## src/rtl/cache_arbiter_pkg.sv

```systemverilog
`default_nettype none
// ============================================================================
// Module      : cache_arbiter_pkg
// Description : Shared opcodes, cache enable level and FSM state encoding
//               for the dual-core cache arbiter.
// Revision    : 1.0 - initial release
// ============================================================================
package cache_arbiter_pkg;

    // Cache opcodes as carried in the top field of the cache vector
    localparam logic [1:0] OP_FLASH   = 2'b00;
    localparam logic [1:0] OP_READ    = 2'b01;
    localparam logic [1:0] OP_WRITE   = 2'b10;
    localparam logic [1:0] OP_INVALID = 2'b11;

    // Active level of the cache enable input
    localparam logic CACHE_ENABLE = 1'b0;

    // Arbiter FSM
    typedef enum logic [1:0] {
        IDLE  = 2'd0,
        ISSUE = 2'd1,
        WAIT  = 2'd2,
        RESP  = 2'd3
    } state_t;

endpackage
`default_nettype wire

```

## src/rtl/cache_arbiter_rr_arb2.sv

```systemverilog
`default_nettype none
// ============================================================================
// Module      : rr_arb2
// Description : Two-way round-robin pick. With both requesters active the
//               one that was not served last wins.
// Revision    : 1.0 - initial release
// ============================================================================
module rr_arb2 (
    input  logic [1:0] req_i,
    input  logic       last_grant_i,
    output logic       gnt_valid_o,
    output logic       gnt_id_o
);

    // Pick the sole requester, or alternate away from the last winner
    always_comb begin
        gnt_valid_o = |req_i;
        gnt_id_o    = 1'b0;
        case (req_i)
            2'b01:   gnt_id_o = 1'b0;
            2'b10:   gnt_id_o = 1'b1;
            2'b11:   gnt_id_o = ~last_grant_i;
            default: gnt_id_o = 1'b0;
        endcase
    end

endmodule
`default_nettype wire

```

## src/rtl/cache_arbiter.sv

```systemverilog
`default_nettype none
// ============================================================================
// Module      : cache_arbiter
// Description : Shares one single-ported cache between two cores. Grants
//               round-robin, issues one cache access per transaction and
//               returns the captured result with a one-cycle ack pulse.
// Revision    : 1.0 - initial release
// ============================================================================
module cache_arbiter
    import cache_arbiter_pkg::*;
#(
    parameter int TAG_WIDTH    = 4,
    parameter int DATA_WIDTH   = 8,
    parameter int OPCODE_WIDTH = 2,
    parameter int LINE_WIDTH   = OPCODE_WIDTH + TAG_WIDTH + DATA_WIDTH
) (
    input  logic                    clk,
    input  logic                    reset,
    input  logic                    c0_req,
    input  logic [OPCODE_WIDTH-1:0] c0_op,
    input  logic [TAG_WIDTH-1:0]    c0_tag,
    input  logic [DATA_WIDTH-1:0]   c0_wdata,
    output logic                    c0_ack,
    output logic [DATA_WIDTH-1:0]   c0_rdata,
    output logic                    c0_hit,
    input  logic                    c1_req,
    input  logic [OPCODE_WIDTH-1:0] c1_op,
    input  logic [TAG_WIDTH-1:0]    c1_tag,
    input  logic [DATA_WIDTH-1:0]   c1_wdata,
    output logic                    c1_ack,
    output logic [DATA_WIDTH-1:0]   c1_rdata,
    output logic                    c1_hit,
    output logic [LINE_WIDTH-1:0]   cache_vector,
    output logic                    cache_enable_n,
    input  logic [DATA_WIDTH-1:0]   cache_data,
    input  logic                    cache_hit,
    output logic                    busy
);

    state_t                  state_q;
    logic                    last_grant_q;
    logic                    gnt_id_q;
    logic [OPCODE_WIDTH-1:0] op_q;
    logic                    c0_ack_q,   c1_ack_q;
    logic [DATA_WIDTH-1:0]   c0_rdata_q, c1_rdata_q;
    logic                    c0_hit_q,   c1_hit_q;
    logic [LINE_WIDTH-1:0]   vector_q;
    logic                    enable_n_q;
    logic                    busy_q;

    logic                    gnt_valid;
    logic                    gnt_id;
    logic [OPCODE_WIDTH-1:0] sel_op;
    logic [TAG_WIDTH-1:0]    sel_tag;
    logic [DATA_WIDTH-1:0]   sel_wdata;
    logic [DATA_WIDTH-1:0]   resp_rdata;
    logic                    resp_hit;

    rr_arb2 u_rr_arb2 (
        .req_i        ({c1_req, c0_req}),
        .last_grant_i (last_grant_q),
        .gnt_valid_o  (gnt_valid),
        .gnt_id_o     (gnt_id)
    );

    assign sel_op    = gnt_id ? c1_op    : c0_op;
    assign sel_tag   = gnt_id ? c1_tag   : c0_tag;
    assign sel_wdata = gnt_id ? c1_wdata : c0_wdata;

    // Shape the cache result by opcode; flash never refreshes the cache hit flag
    always_comb begin
        resp_rdata = '0;
        resp_hit   = 1'b0;
        case (op_q)
            OPCODE_WIDTH'(OP_READ): begin
                resp_rdata = cache_data;
                resp_hit   = cache_hit;
            end
            OPCODE_WIDTH'(OP_WRITE): resp_hit = cache_hit;
            OPCODE_WIDTH'(OP_FLASH): resp_hit = 1'b0;
            default:                 resp_hit = 1'b0;
        endcase
    end

    // Arbiter FSM with all outputs registered on the state transitions
    always_ff @(posedge clk) begin
        if (reset) begin
            state_q      <= IDLE;
            last_grant_q <= 1'b1;
            gnt_id_q     <= 1'b0;
            op_q         <= '0;
            c0_ack_q     <= 1'b0;
            c1_ack_q     <= 1'b0;
            c0_rdata_q   <= '0;
            c1_rdata_q   <= '0;
            c0_hit_q     <= 1'b0;
            c1_hit_q     <= 1'b0;
            vector_q     <= '0;
            enable_n_q   <= ~CACHE_ENABLE;
            busy_q       <= 1'b0;
        end else begin
            case (state_q)
                IDLE: begin
                    if (gnt_valid) begin
                        gnt_id_q <= gnt_id;
                        op_q     <= sel_op;
                        busy_q   <= 1'b1;
                        if (sel_op == OPCODE_WIDTH'(OP_INVALID)) begin
                            // Invalid opcode bypasses the cache entirely
                            state_q <= RESP;
                            if (gnt_id) begin
                                c1_ack_q   <= 1'b1;
                                c1_rdata_q <= '0;
                                c1_hit_q   <= 1'b0;
                            end else begin
                                c0_ack_q   <= 1'b1;
                                c0_rdata_q <= '0;
                                c0_hit_q   <= 1'b0;
                            end
                        end else begin
                            state_q    <= ISSUE;
                            enable_n_q <= CACHE_ENABLE;
                            vector_q   <= {sel_op, sel_tag, sel_wdata};
                        end
                    end
                end
                ISSUE: begin
                    enable_n_q <= ~CACHE_ENABLE;
                    state_q    <= WAIT;
                end
                WAIT: begin
                    state_q <= RESP;
                    if (gnt_id_q) begin
                        c1_ack_q   <= 1'b1;
                        c1_rdata_q <= resp_rdata;
                        c1_hit_q   <= resp_hit;
                    end else begin
                        c0_ack_q   <= 1'b1;
                        c0_rdata_q <= resp_rdata;
                        c0_hit_q   <= resp_hit;
                    end
                end
                RESP: begin
                    c0_ack_q     <= 1'b0;
                    c1_ack_q     <= 1'b0;
                    last_grant_q <= gnt_id_q;
                    busy_q       <= 1'b0;
                    state_q      <= IDLE;
                end
                default: state_q <= IDLE;
            endcase
        end
    end

    assign c0_ack         = c0_ack_q;
    assign c0_rdata       = c0_rdata_q;
    assign c0_hit         = c0_hit_q;
    assign c1_ack         = c1_ack_q;
    assign c1_rdata       = c1_rdata_q;
    assign c1_hit         = c1_hit_q;
    assign cache_vector   = vector_q;
    assign cache_enable_n = enable_n_q;
    assign busy           = busy_q;

endmodule
`default_nettype wire

```

## config.mk

```make
export PLATFORM = asap7
export DESIGN_NAME = cache_arbiter
export DESIGN_NICKNAME = d
export VERILOG_FILES = /design/src/rtl/cache_arbiter_pkg.sv /design/src/rtl/cache_arbiter_rr_arb2.sv /design/src/rtl/cache_arbiter.sv
export SDC_FILE = /design/constraint.sdc
export NUM_CORES = 1
export LEC_CHECK = 0
export BUFFER_PORTS_ARGS = -buffer_cell BUFx2_ASAP7_75t_R
export CAP_MARGIN = 20
export CORE_MARGIN = 2.5
export CORE_UTILIZATION = 34
export CORNER = TC
export DETAILED_ROUTE_END_ITERATION = 16
export PLACE_DENSITY = 0.67
export SLEW_MARGIN = 10
export SYNTH_ARGS = -nofsm -noshare
export SYNTH_HDL_FRONTEND = slang
export SYNTH_SLANG_ARGS = --single-unit
export TNS_END_PERCENT = 10
```

## constraint.sdc

```tcl
# times in ps, capacitances in fF
create_clock -name clk -period 570 [get_ports clk]
set_input_delay 57 -clock clk [delete_from_list [all_inputs] [get_ports clk]]
set_output_delay 57 -clock clk [all_outputs]
set_load 0.5 [all_outputs]
```

==> reports/metrics.csv, run 1 <==
metric,value,unit
status,completed,
synth_cells,256,
clk_path_buf_depth,2,
critical_path.max_stage_delay,93,ps
drc,0,
hold_end,c0_rdata[5],
grt_pass1_vias,2227,
gr-usage-m4,2.29,%
r2r_end,cache_vector[9],
worst_setup_path_end_kind,flip-flop,
top_usage_layer,M2,
cts.repair.resized,0,
avgSynthCellArea,0.123,um2
synthArstFlopShare,0,%
wl_per_cell,1.98,um
min-delay-start,cache_data[5],
cp.required,613,ps
slew_viol_final,0,
initial_core_util,36.0,%
synth_xor_area_share,0.507,%
synth_top_cell_by_area,DFFHQNx1,
cts_tree,built,
grtUsagem3,7.68,%
ff2ff_setup_slack,258,ps
synth-seq-cells,42,
clk_latency,56,ps
synth_comb_area_leader,compound AO/OA/AOI/OAI gates,
max_cap_violations,0,
core_area,87.7,um2
fp.dieW,14.6,um
ys_top_cells_by_count,"DFFHQNx1, INVx1, AND2x2",
rsz0062_at_grt,no,
grt_max_degree,30,
grt.total_usage,4.24,%
diodes,0,
final_nets,363,
drt-total-wl,773,um
first_pass_iters,2,
min_path_cells,3,
ir_worst_vdd,1.32,mV
reg2regPathDepth,3,
vias,2359,
yosysWarningCount,1,
worstSetupPathType,reg -> reg,
tns,0,ps
period_share,54.8,%
clock_sinks,42,
drt.antenna.violating_nets,0,
die_h,14.6,um
design_area,38.1,um2
path_buf_inv,0,
fin_skew,5.79,ps
port-buffer-count,76,
yosys-top-cells-area,"DFFHQNx1, AND2x2, AO21x1",
powerDensity,5050,nW/um2
dieArea,214,um2
tightest_slew,194,ps
m2_usage,8.26,%
synth_compound_area_share,27.5,%
grt_pass1_wl,1140,um
cts_setup_buffers,0,
grt_overflow_total,0,
path_clk_slew,43,ps
finalSetupViolations,0,
critPathLaunchType,flip-flop,
path_max_fanout,24,
critPathSlowestCell,AO211x2,
via_per_inst,6.03,
r2r-start,last_grant_q,
routabilityCongestion,0.509,
synth-seq-area-share,38.7,%
synthesis.nets,297,
placedInstanceArea,37.5,um2
core.rowCount,34,
cts_hold_buf,0,
yosysTopAreaCellShare,38.7,%
htreeDepth,2,
synth.distinct_cells,26,
cts_root_buf,BUFx2,
timing.hold.ws,19.4,ps
leakage,33.6,nW
max_freq,3200,MHz
numCtsBuffers,5,
drtIter0Drc,33,
synth_fa_ha_area_share,0,%
synth_flop_cell,DFFHQNx1,
hold_path_class,in -> reg,
io_pins,77,
n_fill_cell,458,
final_layout_size_suffix_gt1_share,47.7,%
crit_arrival,356,ps
mappedNetlistArea,31.6,um2
worstPathCellList,OAI21x1 -> AO211x2 -> OA211x2,
path_delay_family,compound AO/OA/AOI/OAI gates,
hold_viol,0,
min_period,312,ps
syn_to_final_growth,20.5,%
max_slew_margin,39.3,%
hpwl,633,um
yosys.area_share.simple,22.0,%
cell type report:
class	count	area, um2	share of cell area, %
Multi-Input combinational cell	154	15.8	41.5
Sequential cell	42	12.2	32.2
Timing Repair Buffer	76	5.54	14.5
Tap cell	68	1.98	5.21
Inverter	43	1.90	4.98
Clock buffer	5	0.365	0.957
Clock inverter	3	0.248	0.651
worst min-delay path: cells and delay by family:
kind / cells / cell delay, ps
and+or+nand+nor: 1 / 13
AOI/OAI and AO/OA: 1 / 10
buffers and inverters: 1 / 17
metal layers:
layer,routed length [um],up-vias
M1,-,982
M2,279,1192
M3,330,132
M4,84,53
M5,78,0
M6,0,0
M7,0,-
flip-flops by register name, summed over array words and instances, names as in the netlist:
signal / cells
cache_vector: 14
c0_rdata: 8
c1_rdata: 8
op_q: 2
state_q: 2
busy: 1
c0_ack: 1
c0_hit: 1
c1_ack: 1
c1_hit: 1
cache_enable_n: 1
gnt_id_q: 1
last_grant_q: 1
through the flow:
stage,utilization (%),worst slack (ps),total power (W),instances
2_1_floorplan,-,325,0.000144,256
3_3_place_gp,42.7,257,0.000154,383
3_5_place_dp,42.7,251,0.000154,383
4_1_cts,43.4,258,0.000193,391
5_1_grt,43.4,244,0.000199,391
6_report,43.4,258,0.000192,391
cells by family after synthesis:
group,after synthesis
and+or+nand+nor,75
DFF,42
AOI/OAI and AO/OA,78
buffers and inverters,60
xor gates and xnor gates,1
worst max path at each step:
stage	depth (start not counted)	startpoint	slack [ps]	end
2_1_floorplan	8	c1_req	325	cache_vector[4]
4_1_cts	3	last_grant_q	258	cache_vector[9]
3_5_place_dp	5	c0_req	251	cache_vector[9]
6_report	3	last_grant_q	258	cache_vector[9]
3_3_place_gp	5	c0_req	257	cache_vector[7]
5_1_grt	3	last_grant_q	244	cache_vector[8]
report_power, final:
group | internal [W] | total, W | switching [W]
Sequential | 0.0000960 | 0.000103 | 0.00000653
Combinational | 0.0000242 | 0.0000472 | 0.0000230
Clock | 0.0000116 | 0.0000425 | 0.0000309
Total | 0.000132 | 0.000192 | 0.0000604
placed cells by master, fill, tap and decap left out, types with 9 or more instances in the layout:
master / synthesis / routed
OA21x2: 15 / 15
OA211x2: 17 / 17
NAND2x1: 24 / 24
AOI21x1: 13 / 13
AND5x1: 9 / 9
INVx1: 42 / 42
DFFHQNx1: 42 / 42
AND2x2: 30 / 30
BUFx2: 12 / 81
AO21x1: 24 / 24
Note: power is estimated with default switching activity, not from simulation.
==> run 2: changes to the inputs <==
- clock period: 570 -> 300 ps (I/O delays scaled with it)
==> run 2 against run 1 <==
Compared with the run above:
- via count increased by 3.4%
- clock power grew to 3.0 times the previous value
- first-iteration DRC count up 110%
==> reports/metrics.csv, run 2 (same netlist as run 1, synthesis figures left out) <==
metric,value,unit,change
status,completed,,
max_slew_margin,67.7,%,+28 points
cp_num_cells,5,,+2
grt_pass1_vias,2208,,-0.85%
dieArea,214,um2,unchanged
largest_reg_flops,14,,unchanged
ff2ff_setup_slack,20,ps,-238 ps
cts_setup_buffers,0,,unchanged
crit_arrival,320,ps,-36 ps
reg2regPathDepth,5,,+2
p_int,0.000302,W,+130%
core.rowCount,34,,unchanged
critPathSlowestCell,DFFHQNx1,,
path_clk_slew,44,ps,about the same
setup.worst_path.start,state_q[1],,
critical_path.max_stage_delay,82,ps,-11 ps
p_comb_share,22.8,%,-1.7 points
r2r_end,c0_rdata[7],,
ir_worst_vdd,2.37,mV,+79%
core_area,87.7,um2,unchanged
grt_max_degree,25,,-17%
seqPwrFrac,46.6,%,-6.8 points
final_nets,378,,+4.1%
hpwl,637,um,+0.74%
numCtsBuffers,5,,unchanged
rsz0062_at_grt,no,,
slew_viol_final,0,,unchanged
r2r-start,state_q[1],,
hold_viol,0,,unchanged
critPathLaunchType,flip-flop,,
cts.repair.resized,0,,unchanged
path_max_fanout,11,,-54%
final_core_utilization,45.3,%,+1.9 points
grt_pass1_wl,1160,um,+1.1%
drt.antenna.violating_nets,0,,unchanged
hold_path_class,in -> reg,,
max_freq,3570,MHz,+11%
layout_commonest_cell,BUFx2,,
p_clk_share,30.6,%,+8.5 points
tns,0,ps,unchanged
final_cell_mix,"BUFx2, INVx1, DFFHQNx1, AND2x2",,
initial_core_util,36.0,%,unchanged
path_delay_family,simple AND/OR/NAND/NOR gates,,
grt.total_usage,4.25,%,+0.0095 points
fin_skew,5.68,ps,-0.105 ps
leakage,35.9,nW,+6.6%
routabilityCongestion,0.538,,+5.7%
wl_per_cell,1.91,um,-3.3%
timing.hold.ws,5.27,ps,-14.1 ps
endpoint,c0_rdata[7],,
switchingPower,0.000113,W,+88%
worstSetupPathType,reg -> reg,,
path_buf_inv,1,,+1
final_layout_size_suffix_gt1_share,50.0,%,+2.3 points
cp.required,340,ps,-274 ps
grt_overflow_total,0,,unchanged
diodes,0,,unchanged
syn_to_final_growth,25.9,%,
cts_root_buf,BUFx2,,
die_h,14.6,um,unchanged
drtIter0Drc,68,,+110%
fp.dieW,14.6,um,unchanged
finalSetupViolations,0,,unchanged
vias,2440,,+3.4%
cts_tree,built,,
n_fill_cell,467,,+2.0%
period_share,93.5,%,+39 points
min_period,280,ps,-32.1 ps
worst_setup_path_end_kind,flip-flop,,
switching_share,27.3,%,-4.1 points
worstPathCellList,INVx1 -> AND2x2 -> AND4x1 -> NAND2x1 -> AOI21x1,,
tightest_slew,103,ps,-90.9 ps
drc,0,,unchanged
clk_latency,55,ps,about the same
first_pass_iters,3,,+1
power,0.000415,W,+120%
clock_sinks,42,,unchanged
cts_hold_buf,8,,+8
via_per_inst,6.01,,-0.39%
port-buffer-count,76,,unchanged
clk_path_buf_depth,2,,unchanged
drt-total-wl,776,um,+0.39%
powerDensity,10400,nW/um2,+110%
max_cap_violations,0,,unchanged
io_pins,77,,unchanged
htreeDepth,2,,unchanged
==> run 2: cell types whose count changed in the layout (fill, tap and decap cells not counted), sizes merged <==
cell	previous run	this run
BUF	81	99
INV	46	43
==> run 2: stage by stage <==
| stage | cells | setup slack (ps) | area (um2) |
|---|---|---|---|
| 2_1_floorplan | 256 | 55.1 | 31.6 |
| 3_3_place_gp | 390 | 32.0 | 38.1 |
| 4_1_cts | 406 | 20.3 | 39.8 |
| 6_report | 406 | 19.6 | 39.8 |
| 3_5_place_dp | 390 | 26.3 | 38.1 |
| 5_1_grt | 406 | 10.6 | 39.8 |
==> run 2: layout make-up <==
class / count / area [um2] / area share (%)
clock buffer: 8 / 1.12 / 2.82
inverter: 43 / 1.90 / 4.76
multi-input combinational: 154 / 15.8 / 39.7
sequential: 42 / 12.2 / 30.8
tap: 68 / 1.98 / 4.98
timing repair buffer: 91 / 6.74 / 16.9
==> run 2: worst min-delay path: stages <==
cell,delay [ps]
BUFx2,16
AND4x1,15
OA21x2,22
==> run 2: worst min-delay path by stage <==
stage / start / endpoint / slack [ps] / cells past startpoint
after global placement: cache_vector[13] / cache_vector[13] / 54 / 1
after floorplan: cache_data[0] / c0_rdata[0] / 40 / 2
after global routing: c0_op[1] / cache_vector[12] / 4 / 3
final: cache_hit / c1_hit / 5 / 3
after detailed placement: cache_vector[13] / cache_vector[13] / 54 / 1
after CTS: cache_hit / c1_hit / 5 / 3
==> run 2: power by group through the flow <==
| stage | Sequential (W) | Combinational [W] | Clock (W) |
|---|---|---|---|
| after floorplan | 0.000198 | 0.0000752 | 0 |
| after global routing | 0.000194 | 0.000101 | 0.000133 |
| after global placement | 0.000201 | 0.0000936 | 0 |
| final | 0.000194 | 0.0000947 | 0.000127 |
| after CTS | 0.000194 | 0.0000962 | 0.000128 |
| after detailed placement | 0.000201 | 0.0000941 | 0 |
==> run 2: per-layer routing <==
layer / GRT usage, % / vias to the layer above / wire, um
M4: 2.20 / 55 / 84
M5: 2.52 / 0 / 73
M1: - / 1012 / -
M3: 7.57 / 160 / 328
M6: 0 / 0 / 0
M7: 0 / - / 0
M2: 8.70 / 1213 / 290
==> run 3: changes to the inputs <==
==> constraint.sdc (replaced) <==
# times in ps, capacitances in fF
create_clock -name clk -period 300 [get_ports clk]
set_input_delay 15 -clock clk [delete_from_list [all_inputs] [get_ports clk]]
set_output_delay 15 -clock clk [all_outputs]
set_load 0.5 [all_outputs]
==> run 3 against run 2 <==
Compared with the run above:
- first-iteration DRC count down 53%
- power is 7.4% lower
- die area is the same
- global-route usage grew 0.14 points
- register-to-register slack worse by 3 ps
- fmax fell by 1.0%
- clock-buffer cell count unchanged
- non-clock buffer count grew 16
- routed wire length increased by 1.0%
- clock power shrank 26%
- final cell count is 3.9% higher
- critical endpoint is now c0_rdata[4]
==> reports/metrics.csv, run 3 (same netlist as run 1, synthesis figures left out) <==
metric,value,unit,change
die_h,14.6,um,unchanged
hold_viol,0,,unchanged
fin_skew,5.53,ps,-0.151 ps
worst_setup_path_end_kind,flip-flop,,
clock_sinks,42,,unchanged
path_max_fanout,11,,unchanged
final_layout_size_suffix_gt1_share,52.5,%,+2.5 points
crit_arrival,326,ps,+6 ps
max_cap_violations,0,,unchanged
tns,0,ps,unchanged
wl_m4,87,um,+3.6%
status,completed,,
min_period,283,ps,+2.89 ps
io_pins,77,,unchanged
grt_pass1_vias,2283,,+3.4%
tightest_slew,103,ps,+0.123 ps
first_pass_iters,3,,unchanged
wl_m2,292,um,+0.69%
finalSetupViolations,0,,unchanged
syn_to_final_growth,28.4,%,
drtIter0Drc,32,,-53%
slew_viol_final,0,,unchanged
numCtsBuffers,5,,unchanged
dieArea,214,um2,unchanged
rsz0062_at_grt,no,,
reg2regPathDepth,6,,+1
hpwl,635,um,-0.38%
core.rowCount,34,,unchanged
layout_commonest_cell,BUFx2,,
r2r-start,state_q[1],,
worstPathCellList,INVx1 -> AND2x2 -> AND4x2 -> NAND2x1 -> AOI21x1 -> BUFx2,,
htreeDepth,2,,unchanged
critical_path.max_stage_delay,81,ps,about the same
power,0.000384,W,-7.4%
path_buf_inv,2,,+1
setup.worst_path.start,state_q[1],,
cp.required,342,ps,+3 ps
final_nets,394,,+4.2%
grt.total_usage,4.39,%,+0.14 points
vias,2504,,+2.6%
diodes,0,,unchanged
hold_path_class,in -> reg,,
max_freq,3530,MHz,-1.0%
critPathLaunchType,flip-flop,,
top_layer,M5,,
clk_latency,54,ps,about the same
path_clk_slew,38,ps,-6 ps
port-buffer-count,76,,unchanged
cp_num_cells,6,,+1
min_path_cells,3,,unchanged
cts_tree,built,,
fp.dieW,14.6,um,unchanged
wl_per_cell,1.86,um,-2.8%
via_per_inst,5.93,,-1.3%
worstSetupPathType,reg -> reg,,
wl_m3,331,um,+0.91%
drc,0,,unchanged
timing.hold.ws,4.99,ps,-0.280 ps
place_ws,28.6,ps,+2.29 ps
grt_overflow_total,0,,unchanged
max_slew_margin,67.7,%,about the same
period_share,94.4,%,+0.96 points
fin_ws,16.7,ps,-2.89 ps
drt.antenna.violating_nets,0,,unchanged
clk_path_buf_depth,2,,unchanged
min-delay-start,c0_wdata[1],,
drt-total-wl,784,um,+1.0%
grt_max_degree,25,,unchanged
largest_reg_flops,14,,unchanged
powerDensity,9470,nW/um2,-9.3%
core_area,87.7,um2,unchanged
final_cell_mix,"BUFx2, INVx1, DFFHQNx1, AND2x2",,
path_delay_family,simple AND/OR/NAND/NOR gates,,
grt_pass1_wl,1200,um,+3.4%
routabilityCongestion,0.535,,-0.63%
ir_worst_vdd,2.29,mV,-3.3%
leakage,36.8,nW,+2.7%
initial_core_util,36.0,%,unchanged
critPathSlowestCell,DFFHQNx1,,
cts_root_buf,BUFx2,,
[run 3: worst paths after layout]
path	end	slack, ps
hold reg to reg	cache_vector[13]	52
setup reg to reg	c0_rdata[4]	17
setup / recovery	c0_rdata[4]	17
hold / removal	cache_vector[1]	5
[run 3: layout make-up]
cell class / count / area (um2)
clock buffers: 8 / 0.758
well taps: 68 / 1.98
flip-flops and latches: 42 / 12.2
inverters: 43 / 1.90
fillers: 475 / 47.2
repair buffers: 107 / 7.89
multi-input cells: 154 / 15.8
[run 3: power by group]
part,switching [W],total (W),internal [W]
Clock,0.0000532,0.0000934,0.0000402
Sequential,0.0000110,0.000194,0.000183
Combinational,0.0000460,0.0000973,0.0000512
Total,0.000110,0.000384,0.000274
[run 3: through the flow]
step | cells | util [%] | cell area, um2
finish | 422 | 46.3 | 40.6
global placement | 389 | 43.3 | 38.0
detailed placement | 389 | 43.3 | 38.0
CTS | 422 | 46.2 | 40.6
floorplan | 256 | - | 31.6
global route | 422 | 46.3 | 40.6
[run 3: metal layers]
| metal | global-route usage, % | up-vias |
|---|---|---|
| M2 | 9.19 | 1249 |
| M7 | 0 | - |
| M6 | 0 | 0 |
| M5 | 2.37 | 0 |
| M1 | - | 1044 |
| M4 | 2.33 | 54 |
| M3 | 7.78 | 157 |
[run 3: tightest hold or removal path, cell delays in order]
cell	delay (ps)
BUFx2	15
AO21x1	19
OA211x2	29
[run 3: what timing repair did]
item,in CTS,in global routing
endpoints found under the setup margin,0,8
hold endpoints to repair,15,0
hold buffers,25,0
setup buffers,0,0
gates resized for setup,0,1
